[config.mk]
export PLATFORM = asap7
export DESIGN_NAME = glitch_sched
export DESIGN_NICKNAME = d
export VERILOG_FILES = /design/src/rtl/glitch_pkg.sv /design/src/rtl/trig_edge.sv /design/src/rtl/glitch_sched.sv
export SDC_FILE = /design/constraint.sdc
export NUM_CORES = 1
export LEC_CHECK = 0
export BUFFER_PORTS_ARGS = -buffer_cell BUFx2_ASAP7_75t_R
export CORE_ASPECT_RATIO = 0.9
export CORE_MARGIN = 3
export CORE_UTILIZATION = 30
export CORNER = WC
export CTS_BUF_LIST = BUFx2_ASAP7_75t_R BUFx4_ASAP7_75t_R BUFx8_ASAP7_75t_R
export CTS_CLUSTER_DIAMETER = 20
export DETAILED_ROUTE_END_ITERATION = 8
export MAX_ROUTING_LAYER = M5
export PLACE_DENSITY_LB_ADDON = 0.2
export SLEW_MARGIN = 20
export SYNTH_ARGS = -nofsm -noshare
export SYNTH_HDL_FRONTEND = slang
export SYNTH_SLANG_ARGS = --single-unit
[constraint.sdc]
# times in ps, capacitances in fF
create_clock -name clk -period 813 [get_ports clk]
set_input_delay 81.3 -clock clk [delete_from_list [all_inputs] [get_ports clk]]
set_output_delay 81.3 -clock clk [all_outputs]
set_load 0.5 [all_outputs]
[src/rtl/glitch_pkg.sv]
// Shared definitions for the glitch sequencer: state encoding and default duty width.
package glitch_pkg;

   localparam int DEFAULT_DUTY_BITS = 10;

   typedef enum logic [2:0] {
      IDLE,
      ARMED,
      DELAY,
      GLITCH,
      GAP
   } state_e;

endpackage

[src/rtl/trig_edge.sv]
// Rising-edge detector for the target trigger. Defining TRIG_SYNC_EN inserts a
// 2-flop synchronizer ahead of the detector.
module trig_edge (
   input  logic clk,
   input  logic rst,
   input  logic trig_i,
   output logic pulse_o
);

   logic detIn;
   logic prev_q;

`ifdef TRIG_SYNC_EN
   logic sync1_q;
   logic sync2_q;

   // Synchronizer resets high so a trigger already asserted never looks like a fresh edge
   always_ff @(posedge clk) begin
      if (rst) begin
         sync1_q <= 1'b1;
         sync2_q <= 1'b1;
      end else begin
         sync1_q <= trig_i;
         sync2_q <= sync1_q;
      end
   end

   assign detIn = sync2_q;
`else
   assign detIn = trig_i;
`endif

   always_ff @(posedge clk) begin
      if (rst) begin
         prev_q <= 1'b1;
      end else begin
         prev_q <= detIn;
      end
   end

   assign pulse_o = detIn & ~prev_q;

endmodule

[src/rtl/glitch_sched.sv]
// Glitch sequencer driving the PWM duty_cycle input: idle level, then after a trigger
// edge a delay followed by repeated glitch pulses. Optional macro: TRIG_SYNC_EN.
module glitch_sched
   import glitch_pkg::*;
#(
   parameter int DUTY_BITS  = DEFAULT_DUTY_BITS,
   parameter int DELAY_BITS = 24,
   parameter int WIDTH_BITS = 16,
   parameter int COUNT_BITS = 8
) (
   input  logic                  clk,
   input  logic                  rst,
   input  logic [DUTY_BITS-1:0]  cfg_idle_duty,
   input  logic [DUTY_BITS-1:0]  cfg_glitch_duty,
   input  logic [DELAY_BITS-1:0] cfg_delay,
   input  logic [WIDTH_BITS-1:0] cfg_width,
   input  logic [WIDTH_BITS-1:0] cfg_gap,
   input  logic [COUNT_BITS-1:0] cfg_count,
   input  logic                  arm,
   input  logic                  abort,
   input  logic                  trigger,
   output logic [DUTY_BITS-1:0]  duty_cycle,
   output logic                  armed,
   output logic                  busy,
   output logic                  done
);

   state_e                state_q, state_d;
   logic [DELAY_BITS-1:0] cnt_q, cnt_d;
   logic [COUNT_BITS-1:0] pulses_q, pulses_d;
   logic [DUTY_BITS-1:0]  duty_q, duty_d;
   logic                  done_q, done_d;

   logic [DUTY_BITS-1:0]  idle_q, glitch_q;
   logic [DELAY_BITS-1:0] delay_q;
   logic [WIDTH_BITS-1:0] width_q, gap_q;
   logic [COUNT_BITS-1:0] count_q;

   logic                  trigPulse;
   logic [DELAY_BITS-1:0] delayLoad, widthLoad, gapLoad;
   logic [COUNT_BITS-1:0] countLoad;

   trig_edge u_trig_edge (
      .clk     (clk),
      .rst     (rst),
      .trig_i  (trigger),
      .pulse_o (trigPulse)
   );

   // Counters hold "cycles left minus one" so each phase exits on the zero cycle
   assign delayLoad = delay_q - DELAY_BITS'(1);
   assign widthLoad = (width_q == '0) ? '0 : DELAY_BITS'(width_q - WIDTH_BITS'(1));
   assign gapLoad   = (gap_q == '0) ? '0 : DELAY_BITS'(gap_q - WIDTH_BITS'(1));
   assign countLoad = (count_q == '0) ? COUNT_BITS'(1) : count_q;

   always_ff @(posedge clk) begin
      if (rst) begin
         state_q  <= IDLE;
         cnt_q    <= '0;
         pulses_q <= '0;
         duty_q   <= '0;
         done_q   <= 1'b0;
         idle_q   <= '0;
         glitch_q <= '0;
         delay_q  <= '0;
         width_q  <= '0;
         gap_q    <= '0;
         count_q  <= '0;
      end else begin
         state_q  <= state_d;
         cnt_q    <= cnt_d;
         pulses_q <= pulses_d;
         duty_q   <= duty_d;
         done_q   <= done_d;
         if (state_q == IDLE && arm && !abort) begin
            idle_q   <= cfg_idle_duty;
            glitch_q <= cfg_glitch_duty;
            delay_q  <= cfg_delay;
            width_q  <= cfg_width;
            gap_q    <= cfg_gap;
            count_q  <= cfg_count;
         end
      end
   end

   always_comb begin
      state_d  = state_q;
      cnt_d    = cnt_q;
      pulses_d = pulses_q;
      done_d   = 1'b0;
      if (abort) begin
         state_d  = IDLE;
         cnt_d    = '0;
         pulses_d = '0;
      end else begin
         unique case (state_q)
            IDLE: begin
               if (arm) state_d = ARMED;
            end
            ARMED: begin
               if (trigPulse) begin
                  pulses_d = countLoad;
                  if (delay_q == '0) begin
                     state_d = GLITCH;
                     cnt_d   = widthLoad;
                  end else begin
                     state_d = DELAY;
                     cnt_d   = delayLoad;
                  end
               end
            end
            DELAY: begin
               if (cnt_q == '0) begin
                  state_d = GLITCH;
                  cnt_d   = widthLoad;
               end else begin
                  cnt_d = cnt_q - DELAY_BITS'(1);
               end
            end
            GLITCH: begin
               if (cnt_q != '0) begin
                  cnt_d = cnt_q - DELAY_BITS'(1);
               end else if (pulses_q > COUNT_BITS'(1)) begin
                  state_d = GAP;
                  cnt_d   = gapLoad;
               end else begin
                  state_d  = IDLE;
                  pulses_d = '0;
                  done_d   = 1'b1;
               end
            end
            GAP: begin
               if (cnt_q == '0) begin
                  state_d  = GLITCH;
                  cnt_d    = widthLoad;
                  pulses_d = pulses_q - COUNT_BITS'(1);
               end else begin
                  cnt_d = cnt_q - DELAY_BITS'(1);
               end
            end
            default: state_d = IDLE;
         endcase
      end
   end

   // Duty is registered from the next state so it lines up with the state it belongs to
   always_comb begin
      duty_d = cfg_idle_duty;
      unique case (state_d)
         IDLE:    duty_d = cfg_idle_duty;
         GLITCH:  duty_d = glitch_q;
         default: duty_d = (state_q == IDLE) ? cfg_idle_duty : idle_q;
      endcase
      armed = (state_q == ARMED);
      busy  = (state_q == DELAY) || (state_q == GLITCH) || (state_q == GAP);
   end

   assign duty_cycle = duty_q;
   assign done       = done_q;

endmodule

[asap7_excerpts/config.mk]
# Some lines of asap7/config.mk
# The design's config.mk overrides what is set with ?=.
export DONT_USE_CELLS          = *x1p*_ASAP7* *xp*_ASAP7*
export DONT_USE_CELLS          += SDF* ICG*
export IO_PLACER_H             ?= M4
export IO_PLACER_V             ?= M5
export PLACE_DENSITY ?= 0.60
export MIN_ROUTING_LAYER       ?= M2
export MIN_CLK_ROUTING_LAYER   ?= M4
export MAX_ROUTING_LAYER       ?= M7
[asap7_excerpts/tech.lef]
# Some lines of asap7/lef/asap7_tech_1x_201209.lef
LAYER M1
  TYPE ROUTING ;
  DIRECTION VERTICAL ;
  PITCH 0.036 ;
  WIDTH 0.018 ;
END M1
LAYER M2
  TYPE ROUTING ;
  DIRECTION HORIZONTAL ;
  WIDTH 0.018 ;
  PITCH 0.045 0.036 ;
END M2
LAYER M3
  TYPE ROUTING ;
  DIRECTION VERTICAL ;
  PITCH 0.036 ;
  WIDTH 0.018 ;
END M3
LAYER M4
  TYPE ROUTING ;
  DIRECTION HORIZONTAL ;
  PITCH 0.048 ;
  WIDTH 0.024 ;
END M4
LAYER M5
  TYPE ROUTING ;
  DIRECTION VERTICAL ;
  PITCH 0.048 ;
  WIDTH 0.024 ;
END M5
LAYER M6
  TYPE ROUTING ;
  DIRECTION HORIZONTAL ;
  PITCH 0.064 ;
  WIDTH 0.032 ;
END M6
LAYER M7
  TYPE ROUTING ;
  DIRECTION VERTICAL ;
  PITCH 0.064 ;
  WIDTH 0.032 ;
  TYPE ROUTING ;
  DIRECTION VERTICAL ;
END M7
# Some lines of asap7/lef/asap7sc7p5t_28_R_1x_220121a.lef
SITE asap7sc7p5t
  CLASS CORE ;
  SIZE 0.054 BY 0.270 ;
END asap7sc7p5t
[asap7_excerpts/setRC.tcl]
# Some lines of asap7/setRC.tcl
# kohm/um and fF/um, for estimates until the routed wires are extracted.
set_layer_rc -layer M2 -resistance 4.62311E-02 -capacitance 1.84542E-01
set_layer_rc -layer M3 -resistance 3.63251E-02 -capacitance 1.53955E-01
set_layer_rc -layer M4 -resistance 2.03083E-02 -capacitance 1.89434E-01
set_layer_rc -layer M5 -resistance 1.93005E-02 -capacitance 1.71593E-01
set_layer_rc -layer M6 -resistance 1.18619E-02 -capacitance 1.76146E-01
set_layer_rc -layer M7 -resistance 1.25311E-02 -capacitance 1.47030E-01
set_wire_rc -signal -resistance 3.23151E-02 -capacitance 1.73323E-01
set_wire_rc -clock -resistance 5.13971E-02 -capacitance 1.44549E-01
[asap7_excerpts/cells.lib]
/* An excerpt, not the whole library; the values are those that the flow read. It holds, for a
   selection of cell families, the type with the most total area after synthesis (run 1). Some cells
   of the worst setup path after layout (run 1) are included. Delay tables are given for some arcs
   of that path, cut to the rows and columns near its slews and loads. Where several tables fit an
   arc's edges, the slowest sets its delay; tables that set no delay on this path are left out. All
   files have the units and conditions of the first. Everything else is left out. */
/* asap7/lib/NLDM/asap7sc7p5t_AO_RVT_SS_nldm_211120.lib.gz */
library (asap7sc7p5t_AO_RVT_SS_nldm_211120) {
  delay_model : table_lookup;
  capacitive_load_unit (1,ff);
  leakage_power_unit : "1pW";
  time_unit : "1ps";
  voltage_unit : "1V";
  nom_temperature : 100;
  nom_voltage : 0.63;
  operating_conditions (PVT_0P63V_100C) {
    process : 1;
    temperature : 100;
    voltage : 0.63;
  }
  lu_table_template (delay_template_7x7_x1) {
    variable_1 : input_net_transition;
    variable_2 : total_output_net_capacitance;
  }
  cell (AOI211x1_ASAP7_75t_R) {
    area : 0.17496;
    pin (Y) {
      direction : output;
      function : "(!A1 * !B * !C) + (!A2 * !B * !C)";
      timing () {
        related_pin : "B";
        timing_sense : negative_unate;
        timing_type : combinational;
        when : "(!A1 * A2 * !C)";
        cell_rise (delay_template_7x7_x1) {
          index_1 ("20, 40");
          index_2 ("0.72, 1.44");
          values ( \
            "22.7881, 29.7859", \
            "26.772, 34.2965" \
          );
        }
      }
    }
    pin (A1) {
      direction : input;
      capacitance : 0.760731;
    }
    pin (A2) {
      direction : input;
      capacitance : 0.842862;
    }
    pin (B) {
      direction : input;
      capacitance : 0.820116;
    }
    pin (C) {
      direction : input;
      capacitance : 0.904409;
    }
  }
}
/* asap7/lib/NLDM/asap7sc7p5t_INVBUF_RVT_SS_nldm_220122.lib.gz */
library (asap7sc7p5t_INVBUF_RVT_SS_nldm_211120) {
  lu_table_template (delay_template_7x7_x1) {
    variable_1 : input_net_transition;
    variable_2 : total_output_net_capacitance;
  }
  cell (BUFx2_ASAP7_75t_R) {
    area : 0.0729;
    leakage_power () {
      value : 1885.9;
    }
    pin (Y) {
      direction : output;
      function : "A";
    }
    pin (A) {
      direction : input;
      capacitance : 0.5065;
    }
  }
  cell (INVx2_ASAP7_75t_R) {
    area : 0.05832;
    pin (Y) {
      direction : output;
      function : "!A";
      timing () {
        related_pin : "A";
        timing_sense : negative_unate;
        timing_type : combinational;
        cell_rise (delay_template_7x7_x1) {
          index_1 ("40, 80");
          index_2 ("11.52, 23.04, 46.08");
          values ( \
            "54.5015, 91.3986, 164.954", \
            "69.9361, 106.631, 179.957" \
          );
        }
      }
    }
    pin (A) {
      direction : input;
      capacitance : 1.10936;
    }
  }
}
/* asap7/lib/NLDM/asap7sc7p5t_OA_RVT_SS_nldm_211120.lib.gz */
library (asap7sc7p5t_OA_RVT_SS_nldm_211120) {
  lu_table_template (delay_template_7x7_x1) {
    variable_1 : input_net_transition;
    variable_2 : total_output_net_capacitance;
  }
  cell (OA211x2_ASAP7_75t_R) {
    area : 0.11664;
    leakage_power () {
      value : 2244.72;
    }
    pin (Y) {
      direction : output;
      function : "(A1 * B * C) + (A2 * B * C)";
    }
    pin (A1) {
      direction : input;
      capacitance : 0.452518;
    }
    pin (A2) {
      direction : input;
      capacitance : 0.481403;
    }
    pin (B) {
      direction : input;
      capacitance : 0.364942;
    }
    pin (C) {
      direction : input;
      capacitance : 0.375156;
    }
  }
  cell (OA31x2_ASAP7_75t_R) {
    area : 0.2187;
    pin (Y) {
      direction : output;
      function : "(A1 * B1) + (A2 * B1) + (A3 * B1)";
      timing () {
        related_pin : "B1";
        timing_sense : positive_unate;
        timing_type : combinational;
        when : "(A1 * !A2 * !A3)";
        cell_rise (delay_template_7x7_x1) {
          index_1 ("40, 80, 160, 320");
          index_2 ("11.52, 23.04");
          values ( \
            "85.8531, 123.246", \
            "95.3134, 132.678", \
            "110.479, 148.125", \
            "131.838, 169.449" \
          );
        }
      }
    }
    pin (A1) {
      direction : input;
      capacitance : 0.82115;
    }
    pin (A2) {
      direction : input;
      capacitance : 0.825409;
    }
    pin (A3) {
      direction : input;
      capacitance : 1.00409;
    }
    pin (B1) {
      direction : input;
      capacitance : 0.466158;
    }
  }
}
/* asap7/lib/NLDM/asap7sc7p5t_SEQ_RVT_SS_nldm_220123.lib */
library (asap7sc7p5t_SEQ_RVT_SS_nldm_220123) {
  cell (DFFHQNx1_ASAP7_75t_R) {
    area : 0.2916;
    leakage_power () {
      value : 3148.24;
    }
    pin (QN) {
      direction : output;
      function : "IQN";
    }
    pin (CLK) {
      direction : input;
      capacitance : 0.446638;
    }
    pin (D) {
      direction : input;
      capacitance : 0.524726;
    }
    ff (IQN,IQNN) {
      clocked_on : "CLK";
      next_state : "!D";
    }
  }
}
/* asap7/lib/NLDM/asap7sc7p5t_SIMPLE_RVT_SS_nldm_211120.lib.gz */
library (asap7sc7p5t_SIMPLE_RVT_SS_nldm_211120) {
  lu_table_template (delay_template_7x7_x1) {
    variable_1 : input_net_transition;
    variable_2 : total_output_net_capacitance;
  }
  cell (NAND2x1_ASAP7_75t_R) {
    area : 0.08748;
    leakage_power () {
      value : 1019.9;
    }
    pin (Y) {
      direction : output;
      function : "(!A) + (!B)";
    }
    pin (A) {
      direction : input;
      capacitance : 0.924899;
    }
    pin (B) {
      direction : input;
      capacitance : 0.924444;
    }
  }
  cell (OR3x1_ASAP7_75t_R) {
    area : 0.08748;
    pin (Y) {
      direction : output;
      function : "(A) + (B) + (C)";
      timing () {
        related_pin : "C";
        timing_sense : positive_unate;
        timing_type : combinational;
        cell_fall (delay_template_7x7_x1) {
          index_1 ("40, 80, 160");
          index_2 ("2.88, 5.76, 11.52, 23.04");
          values ( \
            "64.4735, 79.9924, 108.598, 164.506", \
            "70.8082, 86.4769, 115.17, 171.063", \
            "79.7669, 95.8531, 124.937, 181.136" \
          );
        }
      }
    }
    pin (A) {
      direction : input;
      capacitance : 0.549179;
    }
    pin (B) {
      direction : input;
      capacitance : 0.510903;
    }
    pin (C) {
      direction : input;
      capacitance : 0.511424;
    }
  }
}
**Word level (Yosys, flattened, before mapping)**

Index checks and enable logic that the tools add are counted.

- Add/sub/neg operators: 5
- Order comparisons: 1
- Eq/ne operators: 10
- Multiplexer cells: 25
- Bitwise logic cells: 3
- Reduce and logical (&&, ||, !) cells: 20

Operators by type and width:

| operator | count |
|---|---|
| $mux W24 | 7 |
| $pmux W24 S3 | 1 |
| $logic_not A24 Y1 | 2 |
| $sub A24 B1 Y24 const B | 2 |
| $mux W8 | 5 |
| $sub A16 B1 Y17 const B | 2 |
| $logic_not A16 Y1 | 2 |
| $pmux W8 S3 | 1 |
| $reduce_bool A24 Y1 | 1 |
| $pmux W10 S2 | 1 |
| $mux W3 | 6 |
| $pmux W3 S4 | 1 |
| $mux W10 | 1 |
| $eq A3 B2 Y1 const B | 3 |
| $gt A8 B1 Y1 const B | 1 |
| $logic_not A8 Y1 | 1 |
| $sub A8 B1 Y8 const B | 1 |
| $logic_not A3 Y1 | 2 |
| $ne A2 B2 Y1 const B | 3 |
| $reduce_bool A3 Y1 | 2 |
| $reduce_and A5 Y1 | 1 |
| $reduce_or A2 Y1 | 2 |
| $reduce_or A4 Y1 | 1 |
| $eq A3 B1 Y1 const B | 1 |
| 10 further kinds | 14 |

- Register bits after elaboration: 131
- Input bits: 89
- Output and inout port bits: 13
- Logic and storage cells: 76

**Longest topological paths before layout**

Gate-level depths: netlist (run 1).

- Word-level depth: 7
- Gate-level depth with buffers: 10
- Depth with buffers taken out: 8

**Modules after synthesis**

Synthesis (run 1) repeated with hierarchy kept, for this count alone.

- Cells, all modules: 974
- Area, all modules: 123.201 um^2

Modules (own cells, without submodules):

| module | instances | cells an instance | area an instance (um^2) |
|---|---|---|---|
| glitch_sched | 1 | 971 | 122.647 |
| trig_edge | 1 | 3 | 0.554 |

**Least setup slack after synthesis (run 1)**

OpenSTA, ideal clock, no wires.

- Path type: register to register
- Start: register cnt_q[0]
- End: register pulses_q[6]
- Library setup time: 27.3 ps
- Arrival: 516.8 ps
- Data required time: 785.7 ps
- Path slack: 268.9 ps
- Stages on the path, launching flop included: 11
- Path buffers: 3
- Path through: DFFHQNx1 AND4x2 AND4x1 BUFx6f AND5x1 OA21x2 AOI21x1 BUFx6f NAND2x1 OA211x2 BUFx3

- Cells in the longest elaborated chain, start to end: 3

RTL lines:

| element | line | text |
|---|---|---|
| start: declaration | glitch_sched.sv:29 | `logic [DELAY_BITS-1:0] cnt_q, cnt_d;` |
| start signal: assignment | glitch_sched.sv:71 | `cnt_q <= cnt_d;` |
| $reduce_bool A24 Y1 or $logic_not A24 Y1 (tied branches) | glitch_sched.sv:121, glitch_sched.sv:133 |  |
| $ne A2 B2 Y1 (no source line) | -- |  |
| $reduce_and A5 Y1 (no source line) * | -- |  |
| end signal: assignment | glitch_sched.sv:72 | `pulses_q <= pulses_d;` |
| end: declaration | glitch_sched.sv:30 | `logic [COUNT_BITS-1:0] pulses_q, pulses_d;` |

Mark *: on every way between the ends. The rest lies on a longest branch, timed or not.
A chain may end at the register's enable or synchronous reset.

**Final worst setup path (run 1)**

- Start: register state_q[1]
- End: register cnt_q[4]

- Cells in the longest elaborated chain, start to end: 4

RTL lines:

| element | line | text |
|---|---|---|
| start: declaration | glitch_sched.sv:28 | `state_e state_q, state_d;` |
| start signal: assignment | glitch_sched.sv:70 | `state_q <= state_d;` |
| $eq A3 B2 Y1 or $eq A3 B3 Y1 (tied branches) | glitch_sched.sv:96 | `unique case (state_q)` |
| $reduce_or A2 Y1 (no source line) | -- |  |
| $reduce_bool A3 Y1 (no source line) | -- |  |
| $reduce_and A3 Y1 (no source line) | -- |  |

Several ways; a longest one is shown, not always the timed one.

**Use of the excerpt's cells after synthesis (run 1)**

Cells by type:

| library cell | count | area of all instances (um^2) |
|---|---|---|
| DFFHQNx1 | 131 | 38.200 |
| OA211x2 | 115 | 13.414 |
| NAND2x1 | 128 | 11.197 |
| BUFx2 | 143 | 10.425 |
| OR3x1 | 17 | 1.487 |
| AOI211x1 | 6 | 1.050 |
| OA31x2 | 1 | 0.219 |
| INVx2 | 1 | 0.058 |
| types not in the excerpt (29) | 409 | 43.740 |
| all cells | 951 | 119.789 |

**Slew, load and delay along the final worst setup path (run 1)**

With extracted wires. A load is pins plus wire; the timer also models wire resistance, so a delay can differ from the table's value at that load.

- Path type: register to register
- Launch clock arrival: 119.9 ps

Arcs:

| library cell | timing arc | transitions | wire delay to the input (ps) | slew at the input (ps) | fanout | load (fF) | cell delay (ps) |
|---|---|---|---|---|---|---|---|
| DFFHQNx1 | CLK to QN | rise to rise | 0.0 | 27.6 | 7 | 4.81 | 111.1 |
| INVx1 | A to Y | rise to fall | 0.2 | 87.5 | 7 | 4.67 | 56.6 |
| OR3x1 | C to Y | fall to fall | 0.2 | 68.0 | 7 | 6.03 | 85.4 |
| INVx2 | A to Y | fall to rise | 0.5 | 74.0 | 16 | 12.28 | 69.2 |
| OA31x2 | B1 to Y | rise to rise | 2.4 | 102.0 | 18 | 16.60 | 114.8 |
| OAI21x1 | B to Y | rise to fall | 3.2 | 132.6 | 1 | 0.68 | 33.6 |
| OA211x2 | C to Y | fall to fall | 0.1 | 36.9 | 1 | 0.48 | 62.3 |
| OA211x2 | B to Y | fall to fall | 0.0 | 19.9 | 1 | 0.99 | 55.6 |
| AOI211x1 | B to Y | fall to rise | 0.1 | 21.7 | 1 | 0.58 | 21.7 |

- Arrival: 737.0 ps
- Data required time: 903.2 ps
- Path slack: 166.2 ps

==> key figures, run 1 <==
Cells and area
  – Multi-input logic area: 68.0 um^2
  – Most frequent cells in the layout: BUFx2 (147), DFFHQNx1 (131), NAND2x1 (128)
  – Register area: 38.2 um^2
  – Area growth from synthesis to layout: 7.02%
  – Ant diodes: 0
  – Fill count: 1853
  – Util after Layout: 32.8%
  – Post-Layout Inst Area: 128 um^2
  – Share of cells above drive strength 1: 43.4%
  – Most common cell after layout, fill and taps aside: BUFx2
  – Final nets: 1056

Worst setup path
  – R2R depth: 8
  – Worst path required time: 903 ps
  – CP max FO: 18
  – Reg2reg start: state_q[1]$_SDFF_PP0_
  – Reg2reg end: cnt_q[4]$_SDFFE_PP0P_
  – Kind of critical path: flip-flop to flip-flop
  – Startpoint types: flip-flop
  – WP data arrival: 737 ps
  – Internal reg-to-reg setup slack: 166 ps
  – CP endpoint kind: flip-flop

Power and ir drop
  – LEAKAGE: 1610 nW
  – Peak VDD IR: 1.11 mV
  – NetSw: 119 uW
  – Cell-internal power: 284 uW
  – PD cells: 3160 mW/mm^2
  – Sw Share: 29.5%
  – Reg power frac: 42.4%
  – Combinational power share: 25.3%
  – Clock share of power: 32.3%

STA
  – Measured slew at the worst slew-check pin: 234 ps
  – Pins Over Slew Limit: 0
  – RSZ-0062 raised after global routing: no
  – Setup slack after layout: 166 ps
  – Setup TNS: 0 ps
  – Final Cycle Share: 79.6%
  – Final hold violation count: 0
  – Final min period: 647 ps
  – Hold WS: 11.0 ps
  – Final setup fails: 0
  – Max frequency: 1550 MHz
  – Layout Skew: 8.89 ps
  – Max-Slew Margin vs Limit: 26.9%

Drt
  – WL/cell: 2.62 um
  – Drt total wl: 2930 um
  – DRC errors left: 0
  – Via count: 8339
  – Drt first pass iters: 4
  – 1st-iter DRT viols: 219
  – Via density: 7.47
  – Antenna Nets Post-Route: 0

Synthesis
  – Seq/Total Area, Yosys: 31.9%
  – Main flop type after synthesis: DFFHQNx1
  – XOR/XNOR Fraction of Synth Area: 6.96%
  – Synth cell types: 37
  – Ys async rst share: 0%
  – Syn Area/Cell: 0.126 um^2
  – Largest family of logic cells by synthesized area: compound AO/OA/AOI/OAI gates
  – Simple-gate area share of the yosys netlist: 24.0%
  – Cell area after technology mapping: 120 um^2
  – Synthesized instance count: 951
  – Compound-gate portion of the synthesized area: 25.9%
  – Adder-cell share of the synthesized area: 0%
  – Mapped Nets: 1040
  – Yosys reg bits: 131
  – Synth warn: 1

Clocking
  – Clock slew seen by the registers of the worst setup and hold paths: 28 ps
  – Setup bufs post-CTS: 0
  – TritonCTS buffer count: 17
  – Worst skew pair latency: 120 ps
  – Clock Path Buffers: 2
  – Clock sink total: 131
  – Post-CTS resize count: 0
  – H-tree depth: 4
  – CTS Root Cell: BUFx4
  – CTS tree: done

GRT
  – First-pass GRT wire length: 4310 um
  – Largest net degree at the start of global routing: 81
  – Global Route Usage Sum: 6.65%
  – Vias in the first global route: 7267
  – Gr ovfl total: 0

Place
  – Placement Setup Slack: 179 ps
  – HPWL after DPL: 2190 um
  – GPL Wtd Cong: 0.604
  – Post-DP Area: 120 um^2
  – Port bufs: 101

Floorplan
  – I/O pin cnt: 102
  – Die area: 675 um^2
  – Initial Utilization: 30.6%
  – Die W: 27.1 um
  – Chip height: 25.0 um
  – Core area: 391 um^2
  – Core Rows: 69

Worst hold path
  – Worst hold stages: 2
  – Hold Path Sink: delay_q[0]$_SDFFE_PP0P_
  – Hold wc startpoint: cfg_delay[0]
  – Hold Crit Class: input port to flip-flop

Run
  – Max-capacitance violation count: 0

Outcome
  – Status: finished clean
metrics by stage:
stage | instances | power [mW]
2_1_floorplan | 951 | 0.265
3_3_place_gp | 1039 | 0.276
3_5_place_dp | 1041 | 0.276
4_1_cts | 1074 | 0.405
5_1_grt | 1117 | 0.419
6_report | 1117 | 0.405
logic make-up (layout without fill, tap and decap cells):
logic type      count (synthesis)  after routing
flops                         131            131
simple gates                  305            305
compound gates                268            268
buf+inv                       195            223
xor+xnor                       52             52
worst max-delay path: stages (launching register included):
cell,delay (ps)
DFFHQNx1,111
INVx1,57
OR3x1,85
INVx2,69
OA31x2,115
OAI21x1,34
OA211x2,62
OA211x2,56
AOI211x1,22
flip-flops by register name, indices dropped and copies added (netlist names):
register and count:
cnt_q 24, count_q 8, delay_q 24, done 1, duty_cycle 10, gap_q 16, glitch_q 10, idle_q 10
pulses_q 8, state_q 3, u_trig_edge.prev_q 1, width_q 16
worst max path at each step:
stage | start | to | slack (ps) | cells past startpoint
4_1_cts | state_q[1]$_SDFF_PP0_ | cnt_q[4]$_SDFFE_PP0P_ | 169 | 8
3_5_place_dp | state_q[1]$_SDFF_PP0_ | cnt_q[4]$_SDFFE_PP0P_ | 179 | 8
2_1_floorplan | cnt_q[0]$_SDFFE_PP0P_ | pulses_q[6]$_SDFFE_PP0P_ | 269 | 10
5_1_grt | state_q[1]$_SDFF_PP0_ | cnt_q[4]$_SDFFE_PP0P_ | 141 | 8
3_3_place_gp | state_q[1]$_SDFF_PP0_ | cnt_q[4]$_SDFFE_PP0P_ | 194 | 8
6_report | state_q[1]$_SDFF_PP0_ | cnt_q[4]$_SDFFE_PP0P_ | 166 | 8
per-layer routing:
metal	routed length, um	global-route usage [%]	vias to the layer above
M1	-	-	3325
M2	1310	12.3	4591
M3	1240	8.60	329
M4	223	2.13	94
M5	161	2.18	0
M6	0	-	0
M7	0	-	-
synthesized netlist by cell type, types with 12 or more instances:
library cell    n  area (um^2)
OR3x1          17         1.49
NAND2x1       128         11.2
INVx1          37         1.62
XOR2x2         12         1.92
NOR2x1         29         2.54
DFFHQNx1      131         38.2
AND2x2         31         2.71
AND3x1         42         3.67
OA211x2       115         13.4
XNOR2x2        40         6.42
OAI21x1        15         1.75
AND4x1         27         2.76
BUFx2         143         10.4
AO21x1         62         5.42
AOI21x1        19         2.22
OA21x2         15         1.53
power by group through the flow:
stage	registers, mW	clock network [mW]	logic [mW]
6_report	0.172	0.130	0.102
4_1_cts	0.172	0.133	0.0996
2_1_floorplan	0.174	0	0.0905
3_5_place_dp	0.177	0	0.0991
3_3_place_gp	0.177	0	0.0992
5_1_grt	0.172	0.139	0.108
final cells by class:
class	count	area share [%]
repair buffers	154	9.33
flip-flops and latches	131	29.8
inverters	38	1.32
clock inverters	11	0.762
clock buffers	20	2.59
well taps	138	3.14
multi-input cells	625	53.1
what timing repair did:
| item | in CTS | in global routing |
|---|---|---|
| endpoints found under the hold margin | 1 | 40 |
| setup endpoints to repair | 0 | 0 |
| hold buffers | 2 | 40 |
Note: power is estimated with default switching activity, not from simulation.
==> run 2, diff against run 1 <==
==> constraint.sdc (replaced) <==
# times in ps, capacitances in fF
create_clock -name clk -period 530 [get_ports clk]
set_input_delay 53 -clock clk [delete_from_list [all_inputs] [get_ports clk]]
set_output_delay 53 -clock clk [all_outputs]
set_load 0.5 [all_outputs]
==> run 2 against run 1 <==
Effect of this change:
- sequential power rose by 49%
- via count increased by 8.3%
- design area up 10%
- highest routed layer unchanged
==> key figures, run 2 (synthesized netlist as in run 1, its figures left out) <==
GRT
  – First-pass GRT wire length: 4570 um
  – Largest net degree at the start of global routing: 77
  – Global Route Usage Sum: 6.97%
  – Vias in the first global route: 8080
  – Gr ovfl total: 0

Cells and area
  – Ant diodes: 0
  – Most frequent cells in the layout: BUFx2 (316), DFFHQNx1 (131), NAND2x1 (128)
  – Share of cells above drive strength 1: 52.4%
  – Final Non-Filler Cells: 1293
  – Most common cell after layout, fill and taps aside: BUFx2
  – Multi-input logic area: 68.5 um^2
  – Area growth from synthesis to layout: 17.8%
  – Util after Layout: 36.1%
  – Register area: 38.2 um^2
  – Biggest regs: cnt_q (24), delay_q (24)
  – Final nets: 1232
  – Fill count: 1944

Power and ir drop
  – Tot Pwr: 635 uW
  – LEAKAGE: 1820 nW
  – Sw Share: 28.6%
  – Clock share of power: 31.0%
  – NetSw: 181 uW
  – Reg power frac: 40.6%
  – PD cells: 4500 mW/mm^2
  – Combinational power share: 28.4%
  – Cell-internal power: 452 uW
  – Peak VDD IR: 1.80 mV

Clocking
  – Clock Path Buffers: 2
  – H-tree depth: 4
  – Clock sink total: 131
  – CTS tree: done
  – Worst skew pair latency: 119 ps
  – TritonCTS buffer count: 17
  – CTS Root Cell: BUFx4
  – Clock slew seen by the registers of the worst setup and hold paths: 26 ps

Worst setup path
  – Worst path cell trace: AND5x1, AND2x2, AND5x2, OA21x2, AOI211x1, BUFx6f, OA21x2, AO222x2
  – Cell mode on critical path: OA21x2
  – CP max stage delay: 88 ps
  – Startpoint types: flip-flop
  – CP max FO: 9
  – Kind of critical path: flip-flop to flip-flop
  – CP endpoint kind: flip-flop
  – Worst path required time: 639 ps
  – Slowest cell on crit path: AND5x2
  – WP data arrival: 629 ps

STA
  – Pins Over Slew Limit: 0
  – Measured slew at the worst slew-check pin: 212 ps
  – Final Cycle Share: 98.1%
  – Final setup fails: 0
  – Final min period: 520 ps
  – Final hold violation count: 0
  – Layout Skew: 8.27 ps
  – Setup TNS: 0 ps
  – Max-Slew Margin vs Limit: 33.9%
  – Max frequency: 1920 MHz

Floorplan
  – Core area: 391 um^2
  – I/O pin cnt: 102
  – Die area: 675 um^2
  – Initial Utilization: 30.6%
  – Chip height: 25.0 um
  – Core Rows: 69
  – Die W: 27.1 um

Drt
  – Antenna Nets Post-Route: 0
  – Via density: 6.98
  – WL/cell: 2.40 um
  – 1st-iter DRT viols: 188
  – DRC errors left: 0
  – Via count: 9029
  – Drt total wl: 3100 um
  – Drt first pass iters: 4

Place
  – Port bufs: 101
  – HPWL after DPL: 2320 um
  – GPL Wtd Cong: 0.603
  – Placed Instances: 1137

Run
  – Max-capacitance violation count: 0

Outcome
  – Status: finished clean

Worst hold path
  – Hold Crit Class: input port to flip-flop
## run 2: cell types whose count changed in the layout (fill, tap and decap cells not counted), sizes merged
cell,delta
NOR2,+1
OA21,+1
INV,-2
BUF,+176
## run 2: worst max-delay path: cells and delay by family, from the launching register on
| kind | cells | cell delay, ps |
|---|---|---|
| AO/OA/AOI/OAI | 4 | 189 |
| AND/OR/NAND/NOR | 3 | 199 |
| buffers and inverters | 1 | 38 |
| flip-flops | 1 | 81 |
## run 2: final timing paths
| kind | start | to | slack, ps | cells after the start |
|---|---|---|---|---|
| max | delay_q[15]$_SDFFE_PP0P_ | duty_cycle[7]$_SDFF_PP0_ | 10 | 8 |
| min reg2reg | pulses_q[7]$_SDFFE_PP0P_ | pulses_q[7]$_SDFFE_PP0P_ | 103 | 2 |
| min | abort | cnt_q[23]$_SDFFE_PP0P_ | 9 | 4 |
| max reg2reg | delay_q[15]$_SDFFE_PP0P_ | duty_cycle[7]$_SDFF_PP0_ | 10 | 8 |
## run 2: routing by layer
layer / wire length [um] / global-route usage (%)
M2: 1370 / 12.6
M3: 1370 / 9.80
M4: 222 / 1.99
M5: 141 / 1.77
M6: 0 / -
M7: 0 / -
## run 2: metrics by stage
step / instance area (um^2) / hold WS, ps / worst slack [ps]
floorplan: 120 / 69.4 / -3.05
global placement: 128 / 102 / 17.2
detailed placement: 128 / 104 / 2.49
CTS: 138 / 0.154 / 6.26
global route: 141 / 0.00132 / -1.03
finish: 141 / 8.67 / 9.99
## run 2: power by group through the flow
| stage | clock [mW] | sequential [mW] | combinational (mW) |
|---|---|---|---|
| after floorplan | 0 | 0.267 | 0.138 |
| after global placement | 0 | 0.265 | 0.168 |
| after detailed placement | 0 | 0.265 | 0.167 |
| after CTS | 0.201 | 0.258 | 0.177 |
| after global routing | 0.210 | 0.258 | 0.190 |
| final | 0.197 | 0.257 | 0.181 |
## run 2: area by class of cell
type                       instances  area share [%]
multi-input combinational        627            48.5
sequential                       131            27.1
timing repair buffer             328            17.4
tap                              138            2.85
clock buffer                      22            2.53
inverter                          38            1.21
clock inverter                     9           0.475
## run 2: repair_timing
| item | 4_1_cts | 5_1_grt |
|---|---|---|
| setup buffers | 0 | 3 |
| hold endpoints to repair | 97 | 31 |
| pin swaps | 0 | 4 |
| setup endpoints to repair | 10 | 11 |
| gates resized for setup | 2 | 1 |
| hold buffers | 89 | 31 |
| cloned | 0 | 2 |
==> run 3, diff against run 2 <==
--- a/config.mk
+++ b/config.mk
@@ -5,10 +5,11 @@
 export SDC_FILE = /design/constraint.sdc
 export NUM_CORES = 1
 export LEC_CHECK = 0
+export ABC_AREA = 1
 export BUFFER_PORTS_ARGS = -buffer_cell BUFx2_ASAP7_75t_R
 export CORE_ASPECT_RATIO = 0.9
 export CORE_MARGIN = 3
-export CORE_UTILIZATION = 30
+export CORE_UTILIZATION = 56
 export CORNER = WC
 export CTS_BUF_LIST = BUFx2_ASAP7_75t_R BUFx4_ASAP7_75t_R BUFx8_ASAP7_75t_R
 export CTS_CLUSTER_DIAMETER = 20
==> run 3 against run 2 <==
Effect of this change:
- design area rose by 6.2%
- setup slack worse by 4.1 ps
- via count up 3.3%
- final cell count rose by 8.7%
- critical path type unchanged
- largest power group is now combinational logic
- highest routed layer unchanged
==> key figures, run 3 <==
Cells and area
  – Most common cell after layout, fill and taps aside: BUFx2
  – Biggest regs: cnt_q (24), delay_q (24)
  – Final nets: 1377
  – Area growth from synthesis to layout: 13.7%
  – Most frequent cells in the layout: BUFx2 (208), INVx1 (148), NAND2x1 (133)
  – Final Non-Filler Cells: 1405
  – Ant diodes: 0
  – Fill count: 1252
  – Post-Layout Inst Area: 150 um^2
  – Share of cells above drive strength 1: 36.0%
  – Util after Layout: 66.3%

STA
  – Max-Slew Margin vs Limit: 47.4%
  – Final min period: 524 ps
  – Setup slack after layout: 5.91 ps
  – Max frequency: 1910 MHz
  – Layout Skew: 8.25 ps
  – Final hold violation count: 0
  – Final setup fails: 0
  – Measured slew at the worst slew-check pin: 168 ps
  – Pins Over Slew Limit: 0
  – Final Cycle Share: 98.9%
  – Setup TNS: 0 ps

Clocking
  – CTS tree: done
  – Clock slew seen by the registers of the worst setup and hold paths: 27 ps
  – CTS Root Cell: BUFx4
  – Worst skew pair latency: 119 ps
  – TritonCTS buffer count: 17
  – Clock sink total: 131
  – Clock Path Buffers: 2
  – H-tree depth: 4

Place
  – Placement Setup Slack: 1.25 ps
  – HPWL after DPL: 2120 um
  – Post-DP Area: 139 um^2
  – GPL Wtd Cong: 0.671
  – Port bufs: 101
  – Placed Instances: 1297

Synthesis
  – Synth cell types: 39
  – Synth top area share: 29.0%
  – Ys async rst share: 0%
  – Synth warn: 1
  – Mapped Nets: 1234
  – Seq/Total Area, Yosys: 29.0%
  – Area leader, netlist: DFFHQNx1
  – Synth top area cells: DFFHQNx1 (29%), NAND2x1 (8.8%), AOI21x1 (7.9%), NOR2x1 (7.3%), AO21x1 (6.1%)
  – Synth cell count leaders: INVx1 (152), NAND2x1 (133), DFFHQNx1 (131), NOR2x1 (110), AO21x1 (92)
  – Yosys reg bits: 131
  – Main flop type after synthesis: DFFHQNx1
  – Syn Area/Cell: 0.115 um^2
  – Synthesized instance count: 1145
  – Most common cell in the netlist: INVx1
  – Cell area after technology mapping: 132 um^2

Floorplan
  – I/O pin cnt: 102
  – Chip height: 20.5 um
  – Core area: 226 um^2
  – Die W: 22.2 um
  – Core Rows: 52
  – Initial Utilization: 58.3%
  – Die area: 455 um^2

Worst setup path
  – CP max stage delay: 115 ps
  – WP data arrival: 632 ps
  – Startpoint types: flip-flop
  – Slowest cell on crit path: DFFHQNx1
  – Internal reg-to-reg setup slack: 6 ps
  – Worst path cell trace: INVx2, AND3x1, NOR2x1, INVx1, OA21x2, OAI21x1, BUFx6f, AOI21x1, OAI21x1, AOI21x1, AOI21x1
  – CP Buf/Inv Count: 3
  – CP top delay family: compound AO/OA/AOI/OAI gates
  – CP max FO: 38
  – Kind of critical path: flip-flop to flip-flop
  – Cell mode on critical path: AOI21x1
  – CP endpoint kind: flip-flop
  – Worst path required time: 638 ps

Run
  – Max-capacitance violation count: 0

Drt
  – DR WL M4: 270 um
  – Via density: 6.64
  – WL/cell: 1.94 um
  – Antenna Nets Post-Route: 0
  – M3 routed WL: 1250 um
  – Drt first pass iters: 4
  – WL M2: 1050 um
  – 1st-iter DRT viols: 203
  – DRC errors left: 0
  – Drt total wl: 2720 um
  – Via count: 9327

Power and ir drop
  – PD cells: 9510 mW/mm^2
  – Peak VDD IR: 8.61 mV
  – LEAKAGE: 1810 nW

GRT
  – Global Route Usage Sum: 9.39%
  – Largest net degree at the start of global routing: 61
  – First-pass GRT wire length: 4300 um
  – Gr ovfl total: 0
  – Vias in the first global route: 8636

Outcome
  – Status: finished clean

Worst hold path
  – Hold Crit Class: input port to flip-flop
run 3: stage by stage:
stage | hold slack, ps | power (mW)
2_1_floorplan | 66.5 | 1.11
3_3_place_gp | 88.6 | 1.19
3_5_place_dp | 89.0 | 1.20
4_1_cts | 1.41 | 1.40
5_1_grt | 0.392 | 1.48
6_report | 8.70 | 1.43
run 3: worst reg2reg max path: stages, from the launching register on:
cell and delay, ps:
DFFHQNx1 115, INVx2 33, AND3x1 56, NOR2x1 25
INVx1 24, OA21x2 38, OAI21x1 29, BUFx6f 50
AOI21x1 73, OAI21x1 28, AOI21x1 27, AOI21x1 18
run 3: per-layer routing:
metal | part of all wire [%] | global-route usage (%) | vias up
M3 | 46 | 13.4 | 435
M5 | 5.5 | 2.91 | 0
M7 | 0 | - | -
M2 | 39 | 16.2 | 4848
M6 | 0 | - | 0
M1 | - | - | 3936
M4 | 9.9 | 2.84 | 108
run 3: cell families (layout without fill, tap and decap cells):
family,after synthesis,in the layout,share of synthesized area [%]
AOI/OAI and AO/OA,321,321,26.4
buffers and inverters,267,423,11.9
and+or+nand+nor,387,387,28.0
DFF,131,131,29.0
xor gates and xnor gates,39,39,4.75
run 3: area by class of cell:
type	count	area [um^2]	share of cell area, %
clock buffer	17	2.90	1.94
inverter	158	7.12	4.75
sequential	131	38.2	25.5
tap	104	3.03	2.02
timing repair buffer	233	18.1	12.1
clock inverter	15	2.32	1.55
multi-input combinational	747	78.2	52.2
run 3: path summary, 6_finish.rpt:
| path | start | to | cells past startpoint |
|---|---|---|---|
| min reg2reg | pulses_q[7]$_SDFFE_PP0P_ | pulses_q[7]$_SDFFE_PP0P_ | 1 |
| min | cfg_width[11] | width_q[11]$_SDFFE_PP0P_ | 4 |
| max | state_q[2]$_SDFF_PP0_ | cnt_q[1]$_SDFFE_PP0P_ | 11 |
| max reg2reg | state_q[2]$_SDFF_PP0_ | cnt_q[1]$_SDFFE_PP0P_ | 11 |
run 3: power breakdown:
group,internal (mW),switching (mW),leakage (nW)
Clock,0.0968,0.108,80.1
Combinational,0.391,0.495,1380
Sequential,0.300,0.0313,350
run 3: timing repair:
item                       in CTS  in global routing
setup buffers                   1                 17
hold endpoints to repair       45                  2
pin swaps                       0                  8
resized for setup               1                  9
hold buffers                   56                  2
setup endpoints to repair      10                 25
